[src/rtl/trig_pkg.sv]
// Shared definitions for the level-trigger detector: default geometry,
// raw-state encoding and threshold saturation helpers.
package trig_pkg;

  localparam int unsigned TRIG_LANES = 4;
  localparam int unsigned TRIG_DW    = 8;

  localparam logic ST_BELOW = 1'b0;
  localparam logic ST_ABOVE = 1'b1;

  // Thresholds clamp at the sample range limits instead of wrapping.
  function automatic int unsigned sat_add(input int unsigned a, input int unsigned b,
                                          input int unsigned maxv);
    int unsigned s;
    s = a + b;
    return (s > maxv) ? maxv : s;
  endfunction

  function automatic int unsigned sat_sub(input int unsigned a, input int unsigned b);
    return (b > a) ? 0 : a - b;
  endfunction

endpackage

[src/rtl/trig_hyst_lane.sv]
// Single-lane hysteresis comparator; chained across lanes so each sample
// sees the state left by the previous (older) sample.
module trig_hyst_lane
  import trig_pkg::*;
#(
  parameter int unsigned DW = TRIG_DW
) (
  input  logic          state_in,
  input  logic [DW-1:0] sample,
  input  logic [DW-1:0] upper,
  input  logic [DW-1:0] lower,
  output logic          state_out,
  output logic          crossed
);

  // Upper is tested first so that upper==lower lets a sample at level rise.
  always_comb begin
    state_out = state_in;
    if (state_in == ST_BELOW) begin
      if (sample >= upper) state_out = ST_ABOVE;
    end else begin
      if (sample <= lower) state_out = ST_BELOW;
    end
    crossed = (state_out != state_in);
  end

endmodule

[src/rtl/trig_level_detect.sv]
// Multi-lane level trigger with hysteresis, sub-word glitch rejection and a
// consecutive-cycle noise filter feeding trig_ch and its edge events.
module trig_level_detect
  import trig_pkg::*;
#(
  parameter  int unsigned LANES = TRIG_LANES,
  parameter  int unsigned DW    = TRIG_DW,
  localparam int unsigned LW    = (LANES > 1) ? $clog2(LANES) : 1
) (
  input  logic                rxclk,
  input  logic                rst_n,
  input  logic                en,
  input  logic [LANES*DW-1:0] adc_data,
  input  logic                adc_valid,
  input  logic [DW-1:0]       level,
  input  logic [DW-1:0]       hyst,
  input  logic [7:0]          filt_len,
  input  logic                cfg_load,
  output logic                trig_ch,
  output logic                rise_evt,
  output logic                fall_evt,
  output logic [LW-1:0]       edge_lane
);

  localparam int unsigned SMAX = (1 << DW) - 1;

  logic [LANES*DW-1:0] data_q;
  logic                valid_q;
  logic [DW-1:0]       act_level;
  logic [DW-1:0]       act_hyst;
  logic [7:0]          act_filt;
  logic [DW-1:0]       upper;
  logic [DW-1:0]       lower;
  logic                raw_q;
  logic [LW-1:0]       pend_lane;
  logic [LANES:0]      st;
  logic [LANES-1:0]    crossed;
  logic [LW-1:0]       first_lane;
  logic                found;
  logic [7:0]          cnt;

  always_ff @(posedge rxclk or negedge rst_n) begin
    if (!rst_n) begin
      data_q  <= '0;
      valid_q <= 1'b0;
    end else begin
      data_q  <= adc_data;
      valid_q <= adc_valid;
    end
  end

  always_ff @(posedge rxclk or negedge rst_n) begin
    if (!rst_n) begin
      act_level <= {1'b1, {(DW-1){1'b0}}};
      act_hyst  <= '0;
      act_filt  <= '0;
    end else if (cfg_load) begin
      act_level <= level;
      act_hyst  <= hyst;
      act_filt  <= filt_len;
    end
  end

  always_comb begin
    upper = DW'(sat_add(32'(act_level), 32'(act_hyst), SMAX));
    lower = DW'(sat_sub(32'(act_level), 32'(act_hyst)));
  end

  assign st[0] = raw_q;

  for (genvar g = 0; g < LANES; g++) begin : g_lane
    trig_hyst_lane #(.DW(DW)) u_lane (
      .state_in  (st[g]),
      .sample    (data_q[g*DW +: DW]),
      .upper     (upper),
      .lower     (lower),
      .state_out (st[g+1]),
      .crossed   (crossed[g])
    );
  end

  always_comb begin
    first_lane = '0;
    found      = 1'b0;
    for (int unsigned i = 0; i < LANES; i++) begin
      if (crossed[i] && !found) begin
        first_lane = LW'(i);
        found      = 1'b1;
      end
    end
  end

  // A word that crosses and returns leaves st[LANES]==raw_q, so nothing latches.
  always_ff @(posedge rxclk or negedge rst_n) begin
    if (!rst_n) begin
      raw_q     <= ST_BELOW;
      pend_lane <= '0;
    end else if (!en) begin
      raw_q <= ST_BELOW;
    end else if (valid_q && (st[LANES] != raw_q)) begin
      raw_q     <= st[LANES];
      pend_lane <= first_lane;
    end
  end

  always_ff @(posedge rxclk or negedge rst_n) begin
    if (!rst_n) begin
      trig_ch   <= 1'b0;
      rise_evt  <= 1'b0;
      fall_evt  <= 1'b0;
      edge_lane <= '0;
      cnt       <= '0;
    end else if (!en) begin
      trig_ch  <= 1'b0;
      rise_evt <= 1'b0;
      fall_evt <= 1'b0;
      cnt      <= '0;
    end else begin
      rise_evt <= 1'b0;
      fall_evt <= 1'b0;
      if (cfg_load || (raw_q == trig_ch)) begin
        cnt <= '0;
      end else if (cnt == act_filt) begin
        trig_ch   <= raw_q;
        rise_evt  <= raw_q;
        fall_evt  <= ~raw_q;
        edge_lane <= pend_lane;
        cnt       <= '0;
      end else begin
        cnt <= cnt + 8'd1;
      end
    end
  end

endmodule
[config.mk]
export PLATFORM = ihp-sg13g2
export DESIGN_NAME = trig_level_detect
export DESIGN_NICKNAME = d
export VERILOG_FILES = /design/src/rtl/trig_pkg.sv /design/src/rtl/trig_hyst_lane.sv /design/src/rtl/trig_level_detect.sv
export SDC_FILE = /design/constraint.sdc
export NUM_CORES = 1
export LEC_CHECK = 0
export ABC_AREA = 0
export ABC_CLOCK_PERIOD_IN_PS = 2800
export BUFFER_PORTS_ARGS = -buffer_cell sg13g2_buf_1
export CAP_MARGIN = 20
export CORE_ASPECT_RATIO = 0.8
export CORE_MARGIN = 25
export CORE_UTILIZATION = 42
export DETAILED_ROUTE_END_ITERATION = 8
export GPL_TIMING_DRIVEN = 0
export MAX_ROUTING_LAYER = Metal4
export PLACE_DENSITY_LB_ADDON = 0.08
export SETUP_SLACK_MARGIN = 0.1
export SYNTH_ARGS = -nofsm -noshare
export SYNTH_HDL_FRONTEND = slang
export SYNTH_SLANG_ARGS = --single-unit
[constraint.sdc]
create_clock -name rxclk -period 2.8 [get_ports rxclk]
set_input_delay 0.14 -clock rxclk [delete_from_list [all_inputs] [get_ports rxclk]]
set_output_delay 0.14 -clock rxclk [all_outputs]
set_load 0.05 [all_outputs]
==> results of run 1 <==
[sequential cells by signal, indices dropped and copies added (netlist names)]
name	cells
valid_q	1
data_q	32
rise_evt	1
trig_ch	1
act_level	8
pend_lane	2
cnt	8
edge_lane	2
act_filt	8
fall_evt	1
act_hyst	8
raw_q	1
[worst paths after layout]
kind / startpoint / endpoint / slack (ns)
max in group asynchronous: rst_n / data_q[17]$_DFF_PN0_ / 1.84
min: hyst[1] / act_hyst[1]$_DFFE_PN0P_ / 0.03
min in group asynchronous: rst_n / data_q[29]$_DFF_PN0_ / 0.19
min reg2reg: edge_lane[1]$_DFFE_PN0P_ / edge_lane[1]$_DFFE_PN0P_ / 0.32
max: act_level[1]$_DFFE_PN0P_ / pend_lane[1]$_DFFE_PN0P_ / -0.03
max reg2reg: act_level[1]$_DFFE_PN0P_ / pend_lane[1]$_DFFE_PN0P_ / -0.03
[worst max-delay path, stage by stage, from the launching register on]
cell	delay (ns)
dfrbpq_2	0.20
buf_16	0.08
nand3_1	0.13
a221oi_1	0.18
buf_2	0.15
buf_1	0.08
o21ai_1	0.06
a21oi_1	0.10
xnor2_1	0.23
and3_1	0.19
buf_4	0.11
a22oi_1	0.09
o21ai_1	0.15
a21o_1	0.14
buf_8	0.09
nand4_1	0.14
nand4_1	0.09
nand4_1	0.16
mux2_2	0.19
mux2_1	0.15
[layout make-up]
type,instances,area share (%)
multi-input cells,505,42.5
repair buffers,192,15.8
plain buffers,40,4.46
clock inverters,7,0.311
flip-flops and latches,73,29.3
inverters,32,1.47
clock buffers,17,6.12
[what timing repair did]
action                                 CTS  global route
endpoints found under the hold margin   42             2
setup endpoints to repair                3             3
hold buffers                            42             2
pin swaps                               35            10
gates cloned                             0             0
setup buffers                           40            10
gates resized for setup                 30             6
[power groups by stage]
stage               registers [mW]  clock network [mW]  logic [mW]
finish                        1.52                1.23        1.11
global placement              1.53                   0       0.890
floorplan                     1.51                   0       0.690
detailed placement            1.52                   0       0.930
global route                  1.52                1.30        1.21
CTS                           1.52                1.26        1.05
[metal layers]
metal / global-route usage, % / part of all wire [%] / vias to the layer above
Metal1: - / - / 2794
Metal2: 18.5 / 49 / 2470
Metal3: 13.6 / 48 / 153
Metal4: 0.0665 / 3.2 / 0
Metal5: - / 0 / -
[stage by stage]
stage / instance area (um^2) / setup TNS, ns / hold WS [ns] / cells / worst slack [ns]
5_1_grt: 12200 / -0.710 / 0.00447 / 866 / -0.243
3_5_place_dp: 10200 / -1.12 / 0.224 / 748 / -0.447
6_report: 12200 / -0.0688 / 0.0264 / 866 / -0.0252
3_3_place_gp: 9920 / -0.590 / 0.224 / 714 / -0.263
2_1_floorplan: 9450 / 0 / 0.172 / 650 / 0.281
4_1_cts: 12100 / 0 / 0.00837 / 854 / 0.0843
[cells in the final DEF, fill, tap and decap left out, types with 15 or more instances in the layout]
cell type and count:
mux2_1 18, dlygate4sd3_1 44, inv_1 36, o21ai_1 64, nand3_1 41, nand2b_1 21, nor2_1 44, or2_1 15
buf_16 21, nand2_1 58, xor2_1 20, a22oi_1 17, and2_1 16, buf_2 20, a221oi_1 26, dfrbpq_1 69
a21oi_1 44, buf_4 15, buf_1 144, nor3_1 24
[logic make-up after synthesis]
logic type / count (synthesis) / synth area share, %
flops: 73 / 37.8
simple gates: 283 / 27.0
xor+xnor: 32 / 4.91
mux: 20 / 3.88
buf+inv: 72 / 7.56
compound gates: 170 / 18.8
==> out/metrics.yaml, run 1 <==
postSynthCellCount: 650
ys_ff_latch: 73
grt_max_degree: 17
max_freq_mhz: 354
ff2ff_path_depth: 19
seqCellArea_um2: 3580
netlist_area_um2: 9450
drc: 0
numPortBuffers: 64
cts_tree: "done"
die_w_um: 218
arrival_ns: 3.00
io_pins: 66
synth.net_count: 711
p_int_mw: 2.85
ys_seq_area_share_pct: 37.8
ys_top_cells_by_count: "dfrbpq_1 (73), o21ai_1 (64), nand2_1 (59), a21oi_1 (47), nor2_1 (45)"
layout.nets: 922
cp_max_fo: 7
n_tap_cell: 0
start_util_pct: 42.8
finalHoldViolations: 0
status: "finished with violations"
fp.dieH_um: 184
cts.sinks: 73
first_iter_violations: 351
tightest_slew_ns: 0.351
vias_per_cell: 6.26
worst_setup_path_start_kind: "flop"
ys_warn_count: 1
violations: "max-fanout violations, negative setup slack"
end_kind: "flop"
p_sw_mw: 1.01
core_area_um2: 22100
place.gp.congestion: 0.607
synth_cell_types: 39
power_density_nw_per_um2: 315
dieArea_um2: 40100
hold_class: "in2reg"
wirelength_metal2_um: 11600
n_fill_cell: 1255
synthMostInstantiatedCell: "dfrbpq_1"
rows: 35
cts.clk_slew.worst_paths_ns: 0.03
vias: 5417
swShare_pct: 26.1
power.clock.fraction_pct: 31.9
ir_worst_vdd_uv: 6720
yosys.area.top_type: "dfrbpq_1"
routed-wl-metal4_um: 754
slew_headroom_pct: 86.0
firstDrtPassIters: 4
htreeDepth: 4
cts_root_buf: "buf_8"
clock_path_buffers: 2
multiInputGateArea_um2: 5210
fin_crit_ns: 2.83
critical_path_class: "reg2reg"
antenna_found_initial: 0
report.final.slew_viol_count: 0
clk_latency_ns: 0.30
postRouteAntennaNets: 0
syn_area_per_cell_um2: 14.5
fin_util_pct: 55.4
wl_per_cell_um: 27.3
grt_util_all_layers_pct: 11.0
first_global_vias: 5433
dp_hpwl_um: 18100
cp_data_required_time_ns: 2.98
ys_top_cells_by_area: "dfrbpq_1 (38%), o21ai_1 (6.1%), nand2_1 (4.5%)"
globalRouteOverflowTotal: 0
antenna_cells: 0
power_frac_comb_pct: 28.8
setup_slack_ns: -0.0252
post-route-period-util_pct: 101
synthFlopType: "dfrbpq_1"
setup_viol: 3
drv_cap: 0
synth.top_cell.area_share_pct: 37.8
grt_pass1_wl_um: 36400
whs_path_depth: 3
wl_metal3_um: 11300
drv_fanout: 1
power.leakage_nw: 698
finalPower_mw: 3.86
rsz0062_at_grt: "yes"
area_growth_pct: 29.5
final_layout_size_suffix_gt1_share_pct: 10.4
numCtsBuffers: 17
drt-total-wl_um: 23600
p_seq_share_pct: 39.3
skew_ns: 0.00620
(Power assumes the default switching activity.)
==> run 2: changes to the inputs <==
==> constraint.sdc (replaced) <==
create_clock -name rxclk -period 2.8 [get_ports rxclk]
set_input_delay 0 -clock rxclk [delete_from_list [all_inputs] [get_ports rxclk]]
set_output_delay 0 -clock rxclk [all_outputs]
set_load 0.05 [all_outputs]
==> out/metrics.yaml, run 2 (synthesis gave the netlist of run 1 again) <==
ir_worst_vdd_uv: 6750  # was 6720 uV
globalRouteOverflowTotal: 0  # unchanged
dp_hpwl_um: 18100  # unchanged
max_freq_mhz: 354  # about the same
grt_max_degree: 17  # unchanged
io_pins: 66  # unchanged
p_sw_mw: 1.01  # about the same
n_fill_cell: 1245  # was 1,255
die_w_um: 218  # unchanged
first_iter_violations: 356  # was 351
power.leakage_nw: 687  # was 698 nW
power_density_nw_per_um2: 310  # was 315 nW/um^2
swShare_pct: 26.1  # about the same
p_int_mw: 2.86  # was 2.85 mW
hold_class: "in2async"  # was in2reg
area_growth_pct: 31.9  # was 29.5%
drc: 0  # unchanged
wl_metal3_um: 11400  # was 11,300 um
slew_headroom_pct: 86.1  # was 86.0%
cts_root_buf: "buf_8"  # unchanged
critical_path_class: "reg2reg"  # unchanged
finalPower_mw: 3.87  # was 3.86 mW
r2r-end: "pend_lane[1]$_DFFE_PN0P_"  # unchanged
power_frac_comb_pct: 29.0  # was 28.8%
finalHoldViolations: 0  # unchanged
cts.clk_slew.worst_paths_ns: 0.03  # about the same
antenna_cells: 0  # unchanged
end_kind: "flop"  # unchanged
numPortBuffers: 64  # unchanged
dp.cells: 748  # unchanged
drv_cap: 0  # unchanged
core_area_um2: 22100  # unchanged
hold_slack_ns: 0.0491  # was 0.0264 ns
final_cell_area_um2: 12500  # was 12,200 um^2
first_global_vias: 5499  # was 5,433
place_area_um2: 10200  # unchanged
crit_start: "act_level[1]$_DFFE_PN0P_"  # unchanged
drv_fanout: 1  # unchanged
vias: 5452  # was 5,417
multiInputGateArea_um2: 5210  # unchanged
layout.nets: 936  # was 922
final_cells: 880  # was 866
largest_register: "data_q"  # unchanged
skew_ns: 0.00834  # was 0.00620 ns
fin_crit_ns: 2.83  # about the same
setup_slack_ns: -0.0279  # was -0.0252 ns
final_cell_mix: "buf_1 (144), dfrbpq_1 (69), o21ai_1 (64), nand2_1 (58), dlygate4sd3_1 (58)"  # was buf_1 (144), dfrbpq_1 (69), o21ai_1 (64), nand2_1 (58)
final_layout_size_suffix_gt1_share_pct: 10.2  # was 10.4%
clock_path_buffers: 2  # unchanged
violations: "max-fanout violations, negative setup slack"  # unchanged
antenna_found_initial: 0  # unchanged
dieArea_um2: 40100  # unchanged
status: "finished with violations"  # unchanged
arrival_ns: 3.00  # about the same
fp.dieH_um: 184  # unchanged
n_tap_cell: 0  # unchanged
post-route-period-util_pct: 101  # about the same
clk_latency_ns: 0.30  # about the same
firstDrtPassIters: 4  # unchanged
power.clock.fraction_pct: 31.9  # about the same
p_seq_share_pct: 39.1  # was 39.3%
ff2ff_path_depth: 19  # unchanged
cts.sinks: 73  # unchanged
layout_commonest_cell: "buf_1"  # unchanged
setup_viol: 3  # unchanged
report.final.slew_viol_count: 0  # unchanged
place.gp.congestion: 0.607  # unchanged
seqCellArea_um2: 3580  # unchanged
htreeDepth: 4  # unchanged
start_util_pct: 42.8  # unchanged
vias_per_cell: 6.20  # was 6.26
cts_tree: "done"  # unchanged
top_layer_used: "Metal4"  # unchanged
r2r-start: "act_level[1]$_DFFE_PN0P_"  # unchanged
preCtsSetupSlack_ns: -0.447  # unchanged
postRouteAntennaNets: 0  # unchanged
cp_max_fo: 7  # unchanged
numCtsBuffers: 17  # unchanged
r2r_slack_ns: -0.03  # about the same
rsz0062_at_grt: "yes"  # unchanged
tightest_slew_ns: 0.349  # was 0.351 ns
drt-total-wl_um: 23700  # was 23,600 um
grt_util_all_layers_pct: 11.0  # about the same
routed-wl-metal4_um: 669  # was 754 um
largest_reg_flops: 32  # unchanged
wirelength_metal2_um: 11700  # was 11,600 um
wl_per_cell_um: 26.9  # was 27.3 um
grt_pass1_wl_um: 36500  # was 36,400 um
cp_data_required_time_ns: 2.98  # about the same
worst_setup_path_start_kind: "flop"  # unchanged
rows: 35  # unchanged
run 2: cell count changes in the layout (fill, tap and decap cells not counted), sizes merged:
cell / change
dlygate4sd3: +14
run 2: power by group through the flow:
stage | combinational (mW) | sequential (mW) | clock (mW)
2_1_floorplan | 0.690 | 1.51 | 0
3_3_place_gp | 0.890 | 1.53 | 0
3_5_place_dp | 0.930 | 1.52 | 0
4_1_cts | 1.06 | 1.52 | 1.26
5_1_grt | 1.23 | 1.52 | 1.30
6_report | 1.12 | 1.52 | 1.23
run 2: routing by layer:
metal | up-vias | track usage (%)
Metal1 | 2823 | -
Metal2 | 2491 | 18.5
Metal3 | 138 | 13.7
Metal4 | 0 | 0.0665
Metal5 | - | -
run 2: metrics by stage:
| stage | util, % | setup TNS, ns |
|---|---|---|
| floorplan | - | 0 |
| global placement | 44.9 | -0.590 |
| detailed placement | 46.0 | -1.12 |
| CTS | 55.8 | 0 |
| global route | 56.4 | -0.743 |
| finish | 56.4 | -0.0784 |
run 2: worst max-delay path by stage:
stage | slack (ns) | cells past startpoint | end
final | -0.03 | 19 | pend_lane[1]$_DFFE_PN0P_
after global routing | -0.25 | 22 | raw_q$_DFFE_PN0P_
after CTS | 0.08 | 19 | pend_lane[1]$_DFFE_PN0P_
after detailed placement | -0.45 | 16 | pend_lane[0]$_DFFE_PN0P_
after global placement | -0.26 | 15 | pend_lane[0]$_DFFE_PN0P_
after floorplan | 0.28 | 15 | pend_lane[1]$_DFFE_PN0P_
run 2: repair_timing:
item,CTS,global route
setup endpoints to repair,3,3
hold buffers,58,0
setup buffers,40,10
gates resized for setup,30,6
pin swaps,35,10
endpoints found under the hold margin,59,0
run 2: area by class of cell:
class                   instances  share of cell area, %
multi-input cells             505                   41.7
inverters                      32                   1.44
repair buffers                206                   17.4
clock buffers                  17                   6.01
flip-flops and latches         73                   28.7
plain buffers                  40                   4.38
clock inverters                 7                  0.306
run 2: worst max-delay path, cell delays in order, from the launching register on:
cell,delay (ns)
dfrbpq_2,0.20
buf_16,0.08
nand3_1,0.13
a221oi_1,0.18
buf_2,0.15
buf_1,0.08
o21ai_1,0.06
a21oi_1,0.10
xnor2_1,0.23
and3_1,0.19
buf_4,0.11
or2_1,0.07
and3_2,0.16
a21o_1,0.14
buf_8,0.09
nand4_1,0.14
nand4_1,0.09
nand4_1,0.16
mux2_2,0.19
mux2_1,0.15
